==> src/rtl/oflow_core_pkg.sv <==
// Shared definitions for the oflow frame sequencing core: FSM state encoding and
// default sizing parameters.
package oflow_core_pkg;

  typedef enum logic [1:0] {
    StIdle,
    StStart,
    StDispatch,
    StWaitDone
  } state_e;

  localparam int unsigned DefNumPe      = 8;
  localparam int unsigned DefObjW       = 10;
  localparam int unsigned DefTimeoutCyc = 4096;

endpackage

==> src/rtl/oflow_batch_counter.sv <==
// Tracks the next object index and the objects still to dispatch for the current frame,
// and derives the size of the batch on offer as min(NumPe, remaining).
module oflow_batch_counter
  import oflow_core_pkg::*;
#(
  parameter int unsigned NumPe = DefNumPe,
  parameter int unsigned ObjW  = DefObjW,
  parameter int unsigned SizeW = $clog2(NumPe + 1)
) (
  input  logic             clk_i,
  input  logic             rst_ni,
  input  logic             load_i,
  input  logic [ObjW-1:0]  count_i,
  input  logic             adv_i,
  output logic [ObjW-1:0]  base_o,
  output logic [SizeW-1:0] size_o,
  output logic             last_o
);

  localparam logic [ObjW-1:0] NumPeObj = ObjW'(NumPe);

  logic [ObjW-1:0] base_q, base_d;
  logic [ObjW-1:0] rem_q, rem_d;
  logic [ObjW-1:0] size_obj;

  assign size_obj = (rem_q >= NumPeObj) ? NumPeObj : rem_q;
  assign size_o   = SizeW'(size_obj);
  assign base_o   = base_q;
  assign last_o   = (rem_q == size_obj);

  always_comb begin
    base_d = base_q;
    rem_d  = rem_q;
    if (load_i) begin
      base_d = '0;
      rem_d  = count_i;
    end else if (adv_i) begin
      base_d = base_q + size_obj;
      rem_d  = rem_q - size_obj;
    end
  end

  always_ff @(posedge clk_i or negedge rst_ni) begin
    if (!rst_ni) begin
      base_q <= '0;
      rem_q  <= '0;
    end else begin
      base_q <= base_d;
      rem_q  <= rem_d;
    end
  end

endmodule

==> src/rtl/oflow_frame_sequencer.sv <==
// Frame sequencer: accepts frame descriptors, pulses start, dispatches objects to the PEs
// in batches and waits for the core. OFLOW_FRAME_TIMEOUT_EN adds a WAIT_DONE watchdog.
module oflow_frame_sequencer
  import oflow_core_pkg::*;
#(
  parameter int unsigned NUM_PE      = DefNumPe,
  parameter int unsigned OBJ_W       = DefObjW,
  parameter int unsigned FRAME_CNT_W = 16,
  parameter int unsigned TIMEOUT_CYC = DefTimeoutCyc
) (
  input  logic                         clk,
  input  logic                         reset_N,
  input  logic                         frame_valid,
  input  logic [OBJ_W-1:0]             num_of_objects,
  output logic                         frame_ready,
  output logic                         start,
  output logic                         batch_valid,
  output logic [OBJ_W-1:0]             batch_base,
  output logic [$clog2(NUM_PE+1)-1:0]  batch_size,
  input  logic                         batch_ready,
  input  logic                         core_done,
  output logic                         frame_done,
  output logic [FRAME_CNT_W-1:0]       frame_cnt,
  output logic                         busy,
  output logic                         err_spurious,
  output logic                         err_timeout
);

  localparam int unsigned SizeW = $clog2(NUM_PE + 1);

  if (TIMEOUT_CYC < 2) begin : g_bad_timeout
    $error("TIMEOUT_CYC must be at least 2");
  end

  state_e                 state_q;
  logic                   frame_done_q;
  logic                   err_spurious_q;
  logic [FRAME_CNT_W-1:0] frame_cnt_q;
  logic                   accept;
  logic                   adv;
  logic                   last_batch;
  logic                   tmo_hit;

  assign frame_ready  = (state_q == StIdle);
  assign start        = (state_q == StStart);
  assign batch_valid  = (state_q == StDispatch);
  assign busy         = (state_q != StIdle);
  assign frame_done   = frame_done_q;
  assign frame_cnt    = frame_cnt_q;
  assign err_spurious = err_spurious_q;

  assign accept = frame_valid & frame_ready;
  assign adv    = batch_valid & batch_ready;

  oflow_batch_counter #(
    .NumPe (NUM_PE),
    .ObjW  (OBJ_W),
    .SizeW (SizeW)
  ) u_batch_counter (
    .clk_i   (clk),
    .rst_ni  (reset_N),
    .load_i  (accept),
    .count_i (num_of_objects),
    .adv_i   (adv),
    .base_o  (batch_base),
    .size_o  (batch_size),
    .last_o  (last_batch)
  );

`ifdef OFLOW_FRAME_TIMEOUT_EN
  localparam int unsigned TmoW = (TIMEOUT_CYC > 2) ? $clog2(TIMEOUT_CYC) : 1;

  logic [TmoW-1:0] tmo_q;
  logic            err_timeout_q;

  // Counter is zero on the first WAIT_DONE cycle, so the hit lands TIMEOUT_CYC cycles in.
  assign tmo_hit     = (state_q == StWaitDone) && (tmo_q == TmoW'(TIMEOUT_CYC - 1));
  assign err_timeout = err_timeout_q;

  always_ff @(posedge clk or negedge reset_N) begin
    if (!reset_N) begin
      tmo_q         <= '0;
      err_timeout_q <= 1'b0;
    end else begin
      tmo_q <= (state_q == StWaitDone) ? tmo_q + TmoW'(1) : '0;
      if (tmo_hit && !core_done) begin
        err_timeout_q <= 1'b1;
      end
    end
  end
`else
  assign tmo_hit     = 1'b0;
  assign err_timeout = 1'b0;
`endif

  always_ff @(posedge clk or negedge reset_N) begin
    if (!reset_N) begin
      state_q        <= StIdle;
      frame_done_q   <= 1'b0;
      frame_cnt_q    <= '0;
      err_spurious_q <= 1'b0;
    end else begin
      frame_done_q <= 1'b0;
      // Covers a core_done coinciding with the final batch handshake too.
      if (core_done && (state_q != StWaitDone)) begin
        err_spurious_q <= 1'b1;
      end
      unique case (state_q)
        StIdle: begin
          if (accept) begin
            if (num_of_objects == '0) begin
              frame_done_q <= 1'b1;
              frame_cnt_q  <= frame_cnt_q + FRAME_CNT_W'(1);
            end else begin
              state_q <= StStart;
            end
          end
        end
        StStart: begin
          state_q <= StDispatch;
        end
        StDispatch: begin
          if (adv && last_batch) begin
            state_q <= StWaitDone;
          end
        end
        StWaitDone: begin
          if (core_done || tmo_hit) begin
            frame_done_q <= 1'b1;
            frame_cnt_q  <= frame_cnt_q + FRAME_CNT_W'(1);
            state_q      <= StIdle;
          end
        end
      endcase
    end
  end

endmodule

==> config.mk <==
export PLATFORM = ihp-sg13g2
export DESIGN_NAME = oflow_frame_sequencer
export DESIGN_NICKNAME = d
export VERILOG_FILES = /design/src/rtl/oflow_core_pkg.sv /design/src/rtl/oflow_batch_counter.sv /design/src/rtl/oflow_frame_sequencer.sv
export SDC_FILE = /design/constraint.sdc
export NUM_CORES = 1
export LEC_CHECK = 0
export BUFFER_PORTS_ARGS = -buffer_cell sg13g2_buf_2
export CORE_MARGIN = 20
export CORE_UTILIZATION = 42
export DETAILED_ROUTE_END_ITERATION = 7
export PLACE_DENSITY_LB_ADDON = 0.3
export SYNTH_ARGS = -nofsm -noshare
export SYNTH_HDL_FRONTEND = slang
export SYNTH_SLANG_ARGS = --single-unit
==> constraint.sdc <==
create_clock -name clk -period 1.4 [get_ports clk]
set_input_delay 0.14 -clock clk [delete_from_list [all_inputs] [get_ports clk]]
set_output_delay 0.14 -clock clk [all_outputs]
set_load 0.05 [all_outputs]
==> flow_summary.ini, run 1 <==
[worst_hold_path]
hold_start = num_of_objects[4]
hp-class = in2reg
worstHoldEndpoint = u_batch_counter.rem_q[4]
hold_depth = 3

[routing]
wire_per_inst_um = 24.4
first_pass_iters = 4
via_per_inst = 5.86
drt-total-wl_um = 6920
ant_nets = 0
metal3WireLength_um = 2990
drt-initial-drc-count = 62
wl_metal2_um = 3860
drc = 0
vias = 1658
wl_metal4_um = 65

[synthesis]
synth_cell_types = 32
netlist_area_um2 = 3760
ys_warn_count = 1
ys_ff_latch = 40
synth.yosys.seq_area_share_pct = 52.1
synth_comb_area_leader = simple AND/OR/NAND/NOR gates
synth-xor-area-share_pct = 9.64
syn-num-nets = 229
avgSynthCellArea_um2 = 17.6
syn_inst = 214
synthSimpleGateAreaFrac_pct = 24.7
synth_compound_area_share_pct = 8.81
synthMuxAreaShare_pct = 1.45
yosys_most_used_dff = dfrbpq_1

[clocking]
cts_buffer_depth = 2
hold_buffers = 0
htreeDepth = 3
cts-buffers-inserted = 9
cts.sinks = 40
postCtsSetupBuffers = 0
cts_tree = built
clk_latency_ps = 240
cts-resized-gates = 0
ctsRootBufferMaster = buf_4
clkTransAtPathRegs_ps = 40

[cells_and_area]
synthToLayoutAreaGrowth_pct = 17.3
utilization_pct = 51.8
drive_gt1_share_pct = 24.7
fin_nets = 300
diodes = 0

[grt]
grt_max_degree = 9
grt_pass1_wl_um = 10800
gr-total-overflow = 0
grtUsageTotal_pct = 5.63
grt_pass1_vias = 1713
grt_antenna_before_repair = 0

[sta]
setup_viol_count_final = 0
fin_crit_ps = 1240
finalSetupTns_ps = 0
fmax_mhz = 806
drv_fanout = 0
skew_ps = 5.41
worst_pin_slew_ps = 300
fin_crit_sh_pct = 88.6
rsz0062_at_grt = false
report.final.slew_viol_count = 0
hold_violations = 0
relSlewSlack_pct = 88.0

[die]
tapCellCount = 0
die_x_um = 135
core_area_um2 = 8530
row_count = 24
die_area_um2 = 18100
ios = 52
start_util_pct = 44.1
die_h_um = 135

[critical_path]
reg2reg_to = frame_cnt[11]
cp-end-kind = output pin
path_max_fanout = 5
setup.worst_path.start_class = flop
crit_slowest_cell = nor4_2
crit_arrival_ps = 1100
rrSetupSlack_ps = 190
cp_cell_sequence = nor4_2, and2_1, inv_1, buf_2
path_class = reg2out
required_ps = 1260
r2r_cells = 5
critical-path-top-delay-family = simple AND/OR/NAND/NOR gates
reg2reg_from = state_q[1]
crit_buf_inv = 2
crit_cells = 4
slowest_delay_ps = 220

[job]
maxCapViolCount = 0

[pwr]
p_leak_uw = 0.280
powerDensity_nw_per_um2 = 866
ir_worst_vdd_uv = 8290

[placement]
place_congestion = 0.510
hpwl_um = 5480
io_buffer_count = 50

[status]
outcome = finished, final reports clean
-- synth_stat cells, drive strengths merged (2+ instances only) --
cell type / number / area [um2]
and3: 2 / 25.4
xnor2: 20 / 290
nor2: 13 / 98.0
nand3: 16 / 145
inv: 7 / 38.1
nor3: 6 / 54.4
o21ai: 19 / 172
nor4: 8 / 142
mux2: 3 / 54.4
nand4: 5 / 54.4
or3: 2 / 25.4
nand2: 18 / 134
buf: 8 / 81.6
nand2b: 2 / 18.1
or2: 2 / 18.1
and2: 12 / 109
dfrbpq: 40 / 1960
a21oi: 7 / 68.9
nor2b: 7 / 63.5
a21o: 2 / 25.4
xor2: 5 / 72.6
a22oi: 6 / 65.1
-- cell families (layout without fill, tap and decap cells) --
logic type | Yosys count | after routing
AOI/OAI and AO/OA | 34 | 34
xor gates and xnor gates | 25 | 25
buffers and inverters | 15 | 84
DFF | 40 | 40
muxes | 3 | 3
other | 1 | 1
and+or+nand+nor | 96 | 96
-- placed cells by master (no fill, tap or decap), drive strengths merged, types with 7 or more instances in the layout --
master / n
buf: 77
a21oi: 7
inv: 7
nor2: 13
nand2: 18
nor4: 8
nand3: 16
xnor2: 20
dfrbpq: 40
and2: 12
nor2b: 7
o21ai: 19
-- final cells by class --
type | instances | area (um2)
clock buffer | 9 | 131
fill | 488 | 4120
inverter | 7 | 38.1
multi-input combinational | 158 | 1680
sequential | 40 | 1960
tie | 1 | 7.26
timing repair buffer | 68 | 604
-- tightest hold or removal path, delay by kind of cell --
family | cells | cell delay, ps
buf+inv | 1 | 70
simple gates | 1 | 30
compound gates | 1 | 40
-- per-stage QoR --
stage | setup slack [ps] | hold slack [ps] | cell area, um2 | instances | total power, uW
6_report | 160 | 73.1 | 4420 | 283 | 3830
5_1_grt | 47.9 | 55.6 | 4420 | 283 | 4020
4_1_cts | 151 | 68.3 | 4420 | 283 | 3850
3_5_place_dp | 157 | 275 | 4290 | 274 | 3370
3_3_place_gp | 161 | 271 | 4290 | 274 | 3350
2_1_floorplan | 54.5 | 236 | 3760 | 214 | 3020
-- where the power goes --
group / switching (uW) / total [uW] / internal [uW]
Combinational: 739 / 1160 / 423
Sequential: 215 / 2180 / 1960
Clock: 255 / 490 / 235
Total: 1210 / 3830 / 2620
-- worst max path at each step --
stage                             startpoint                  endpoint  slack [ps]
floorplan                         state_q[1]  u_batch_counter.rem_q[4]          50
global placement           num_of_objects[3]             frame_cnt[11]         160
detailed placement         num_of_objects[3]             frame_cnt[11]         160
CTS                 u_batch_counter.rem_q[4]             batch_size[3]         150
global route                      state_q[1]             frame_cnt[15]          50
finish              u_batch_counter.rem_q[4]             batch_size[3]         160
-- per-layer routing --
metal	part of all wire, %	GRT usage (%)
Metal3	43	8.65
Metal2	56	14.6
Metal4	0.94	0
Metal5	0	0
-- state kept, by name (all words and copies together), names as in the netlist --
name and count:
u_batch_counter.base_o 10, frame_cnt 16, err_spurious 1, u_batch_counter.rem_q 10, frame_done 1, state_q 2
Power figures use the tool's default switching activity.
==> run 2, diff against run 1 <==
- CORE_ASPECT_RATIO: unset -> 1.2
==> flow_summary.ini, run 2 (same netlist as run 1, synthesis figures left out) <==
[placement]
hpwl_um = 5430
dp_slack_ps = 132
dp_cells = 274
place_congestion = 0.512
io_buffer_count = 50
dpl_cell_area_um2 = 4280

[critical_path]
required_ps = 1510
rrSetupSlack_ps = 130
cp-endpoint = frame_cnt[15]
crit_arrival_ps = 1380
slowest_delay_ps = 250
path_class = reg2reg
reg2reg_from = state_q[0]
setup.worst_path.start_class = flop
cp_cell_sequence = nor4_2, nand4_1, a21oi_2, nand4_1, xnor2_1
cp_common_cell = nand4_1
crit_slowest_cell = dfrbpq_1
reg2reg_to = frame_cnt[15]
path_max_fanout = 8
cp-end-kind = flop
r2r_cells = 5
critPathLaunch = state_q[0]

[routing]
vias = 1653
drt-total-wl_um = 6820
ant_nets = 0
wl_metal4_um = 153
first_pass_iters = 4
via_per_inst = 5.84
wire_per_inst_um = 24.1
drt-initial-drc-count = 87
wl_metal2_um = 3690
metal3WireLength_um = 2980
drc = 0

[pwr]
powerDensity_nw_per_um2 = 863
ir_worst_vdd_uv = 9050
p_leak_uw = 0.275

[grt]
grt_pass1_wl_um = 10700
grt_pass1_vias = 1739
grt_max_degree = 9
grtUsageTotal_pct = 5.44
gr-total-overflow = 0
grt_antenna_before_repair = 0

[clocking]
cts-resized-gates = 0
clkTransAtPathRegs_ps = 40
ctsRootBufferMaster = buf_4
hold_buffers = 0
cts.sinks = 40
cts-buffers-inserted = 9
postCtsSetupBuffers = 0
cts_buffer_depth = 2
htreeDepth = 3
cts_tree = built
clk_latency_ps = 230

[cells_and_area]
fin_nets = 300
drive_gt1_share_pct = 24.0
largest_reg_flops = 16
stdcell_area_um2 = 4410
diodes = 0
fin_cells = 283
synthToLayoutAreaGrowth_pct = 17.3
final_common_cell = buf_2
final_cell_mix = 50 x buf_2, 40 x dfrbpq_1, 20 x xnor2_1, 19 x o21ai_1

[die]
ios = 52
core_area_um2 = 8440
die_h_um = 144
tapCellCount = 0
die_x_um = 126
die_area_um2 = 18200
start_util_pct = 44.6
row_count = 26

[job]
maxCapViolCount = 0

[sta]
hold_violations = 0
skew_ps = 5.18
finalSetupTns_ps = 0
drv_fanout = 0
fin_crit_sh_pct = 90.7
fin_ws_ps = 130
setup_viol_count_final = 0
rsz0062_at_grt = false
worst_pin_slew_ps = 286
fin_crit_ps = 1270
relSlewSlack_pct = 88.6
fmax_mhz = 787
report.final.slew_viol_count = 0

[worst_hold_path]
hp-class = in2reg

[status]
outcome = finished, final reports clean
[run 2: cell types whose count changed in the layout (fill, tap and decap cells not counted)]
cell   delta
buf_1     +2
buf_2     -2
[run 2: final cells by class]
class	count	area, um2
fillers	480	4030
clock buffers	9	131
tie cells	1	7.26
inverters	7	38.1
multi-input cells	158	1680
repair buffers	68	601
flip-flops and latches	40	1960
[run 2: routing by layer]
layer	part of all wire (%)	GRT usage, %	up-vias
Metal3	44	8.23	25
Metal1	-	-	910
Metal4	2.2	0.241	0
Metal5	0	0	-
Metal2	54	14.1	718
[run 2: power breakdown]
part	total [uW]	switching (uW)	internal, uW
registers	2180	222	1960
logic	1140	727	415
clock network	487	251	236
[run 2: how the worst min path moves through the flow]
stage	startpoint	end	cells after the start
after detailed placement	frame_cnt[15]	frame_cnt[15]	1
final	num_of_objects[9]	u_batch_counter.rem_q[9]	3
after global routing	num_of_objects[4]	u_batch_counter.rem_q[4]	3
after CTS	num_of_objects[9]	u_batch_counter.rem_q[9]	3
after global placement	frame_cnt[15]	frame_cnt[15]	1
after floorplan	reset_N	err_spurious	0
[run 2: through the flow]
step                total power, uW  utilization (%)  hold WS, ps
CTS                            3840             52.3         75.5
global route                   4000             52.3         76.3
global placement               3330             50.7          271
finish                         3810             52.3         85.6
floorplan                      3020                -          236
detailed placement             3350             50.7          272
[run 2: critical path: cells and delay by family, from the launching register on]
kind / cells / cell delay (ps)
XOR/XNOR: 1 / 110
AND/OR/NAND/NOR: 3 / 580
AO/OA/AOI/OAI: 1 / 220
flip-flops: 1 / 250
==> run 3, diff against run 2 <==
- CORE_MARGIN: 20 -> unset
==> flow_summary.ini, run 3 (same netlist as run 1, synthesis figures left out) <==
[placement]
place_congestion = 0.505
dpl_cell_area_um2 = 4270
io_buffer_count = 50
hpwl_um = 5610

[critical_path]
setup.worst_path.start_class = flop
cp-end-kind = output pin
path_max_fanout = 5
r2r_cells = 5
path_class = reg2out
crit_arrival_ps = 1130
required_ps = 1260
rrSetupSlack_ps = 170

[sta]
drv_fanout = 0
hold_violations = 0
finalSetupTns_ps = 0
setup_viol_count_final = 0
worst_pin_slew_ps = 337
relSlewSlack_pct = 86.6
report.final.slew_viol_count = 0
fin_crit_sh_pct = 90.7
skew_ps = 8.55
fin_crit_ps = 1270
rsz0062_at_grt = false
fmax_mhz = 787

[pwr]
ir_worst_vdd_uv = 10800
powerDensity_nw_per_um2 = 863
comb_power_share_pct = 30.1
p_int_uw = 2620
seqPwrFrac_pct = 57.1
p_leak_uw = 0.291
p_sw_share_pct = 31.5
switchingPower_uw = 1200
clkPwrFrac_pct = 12.7

[cells_and_area]
ff_latch_area_um2 = 1960
stdcell_area_um2 = 4430
final_common_cell = buf_2
largest_reg_flops = 16
filler_cell_count = 529
drive_gt1_share_pct = 24.6
fin_nets = 301
multiInputGateArea_um2 = 1680
synthToLayoutAreaGrowth_pct = 17.5
final_cell_mix = 52 x buf_2, 40 x dfrbpq_1, 20 x xnor2_1, 19 x o21ai_1, 17 x nand2_1
diodes = 0

[grt]
grtUsageTotal_pct = 6.07
gr-total-overflow = 0
grt_antenna_before_repair = 0
grt_max_degree = 9
grt_pass1_wl_um = 11300
grt_pass1_vias = 1773

[clocking]
cts-resized-gates = 0
hold_buffers = 0
cts-buffers-inserted = 9
htreeDepth = 3
postCtsSetupBuffers = 0
clk_latency_ps = 230
cts_tree = built
ctsRootBufferMaster = buf_4
cts_buffer_depth = 2
clkTransAtPathRegs_ps = 50
cts.sinks = 40

[routing]
wire_per_inst_um = 24.7
vias = 1673
first_pass_iters = 4
drt-total-wl_um = 7020
via_per_inst = 5.89
drc = 0
metal3WireLength_um = 3090
wl_metal4_um = 128
wl_metal2_um = 3810
ant_nets = 0
drt-initial-drc-count = 119

[worst_hold_path]
hold_depth = 3
hp-class = in2reg

[status]
outcome = finished, final reports clean

[die]
row_count = 27
ios = 52
die_area_um2 = 16800
core_area_um2 = 8770
start_util_pct = 42.9
die_h_um = 139
die_x_um = 121
tapCellCount = 0

[job]
maxCapViolCount = 0
==> run 3: cell count changes in the layout (fill, tap and decap cells not counted), sizes merged <==
cell and delta:
buf +1
==> run 3: worst paths after layout <==
| kind | end | startpoint |
|---|---|---|
| setup / recovery | batch_size[3] | u_batch_counter.rem_q[4] |
| hold / removal | u_batch_counter.rem_q[9] | num_of_objects[9] |
| setup reg to reg | u_batch_counter.base_o[7] | u_batch_counter.rem_q[4] |
| hold reg to reg | err_spurious | err_spurious |
| max in group asynchronous | u_batch_counter.rem_q[2] | reset_N |
| min in group asynchronous | frame_cnt[12] | reset_N |
==> run 3: stage by stage <==
step / power (uW) / instances / worst slack [ps] / utilization, % / hold WS, ps
3_5_place_dp: 3360 / 274 / 120 / 48.7 / 280
5_1_grt: 4030 / 284 / 36.6 / 50.5 / 70.2
6_report: 3820 / 284 / 130 / 50.5 / 86.1
4_1_cts: 3850 / 283 / 108 / 50.2 / 77.2
3_3_place_gp: 3340 / 274 / 143 / 48.7 / 273
2_1_floorplan: 3020 / 214 / 54.5 / - / 236
==> run 3: layout make-up <==
| class | instances | area share, % |
|---|---|---|
| tie cells | 1 | 0.164 |
| inverters | 7 | 0.861 |
| flip-flops and latches | 40 | 44.3 |
| multi-input cells | 158 | 37.9 |
| repair buffers | 69 | 13.8 |
| clock buffers | 9 | 2.95 |
==> run 3: worst max-delay path, stage by stage (launching register included) <==
cell	delay, ps
dfrbpq_1	220
nor4_2	230
and2_1	180
inv_1	110
buf_2	160
==> run 3: routing by layer <==
layer | vias to the layer above | share of wire [%] | GRT usage, %
Metal1 | 912 | - | -
Metal2 | 737 | 54 | 15.8
Metal3 | 24 | 44 | 9.08
Metal4 | 0 | 1.8 | 0
Metal5 | - | 0 | 0
==> run 3: power groups by stage <==
| stage | combinational (uW) | sequential, uW | clock (uW) |
|---|---|---|---|
| 6_report | 1150 | 2180 | 486 |
| 3_3_place_gp | 1150 | 2200 | 0 |
| 3_5_place_dp | 1160 | 2200 | 0 |
| 4_1_cts | 1160 | 2190 | 498 |
| 2_1_floorplan | 658 | 2360 | 0 |
| 5_1_grt | 1250 | 2220 | 548 |
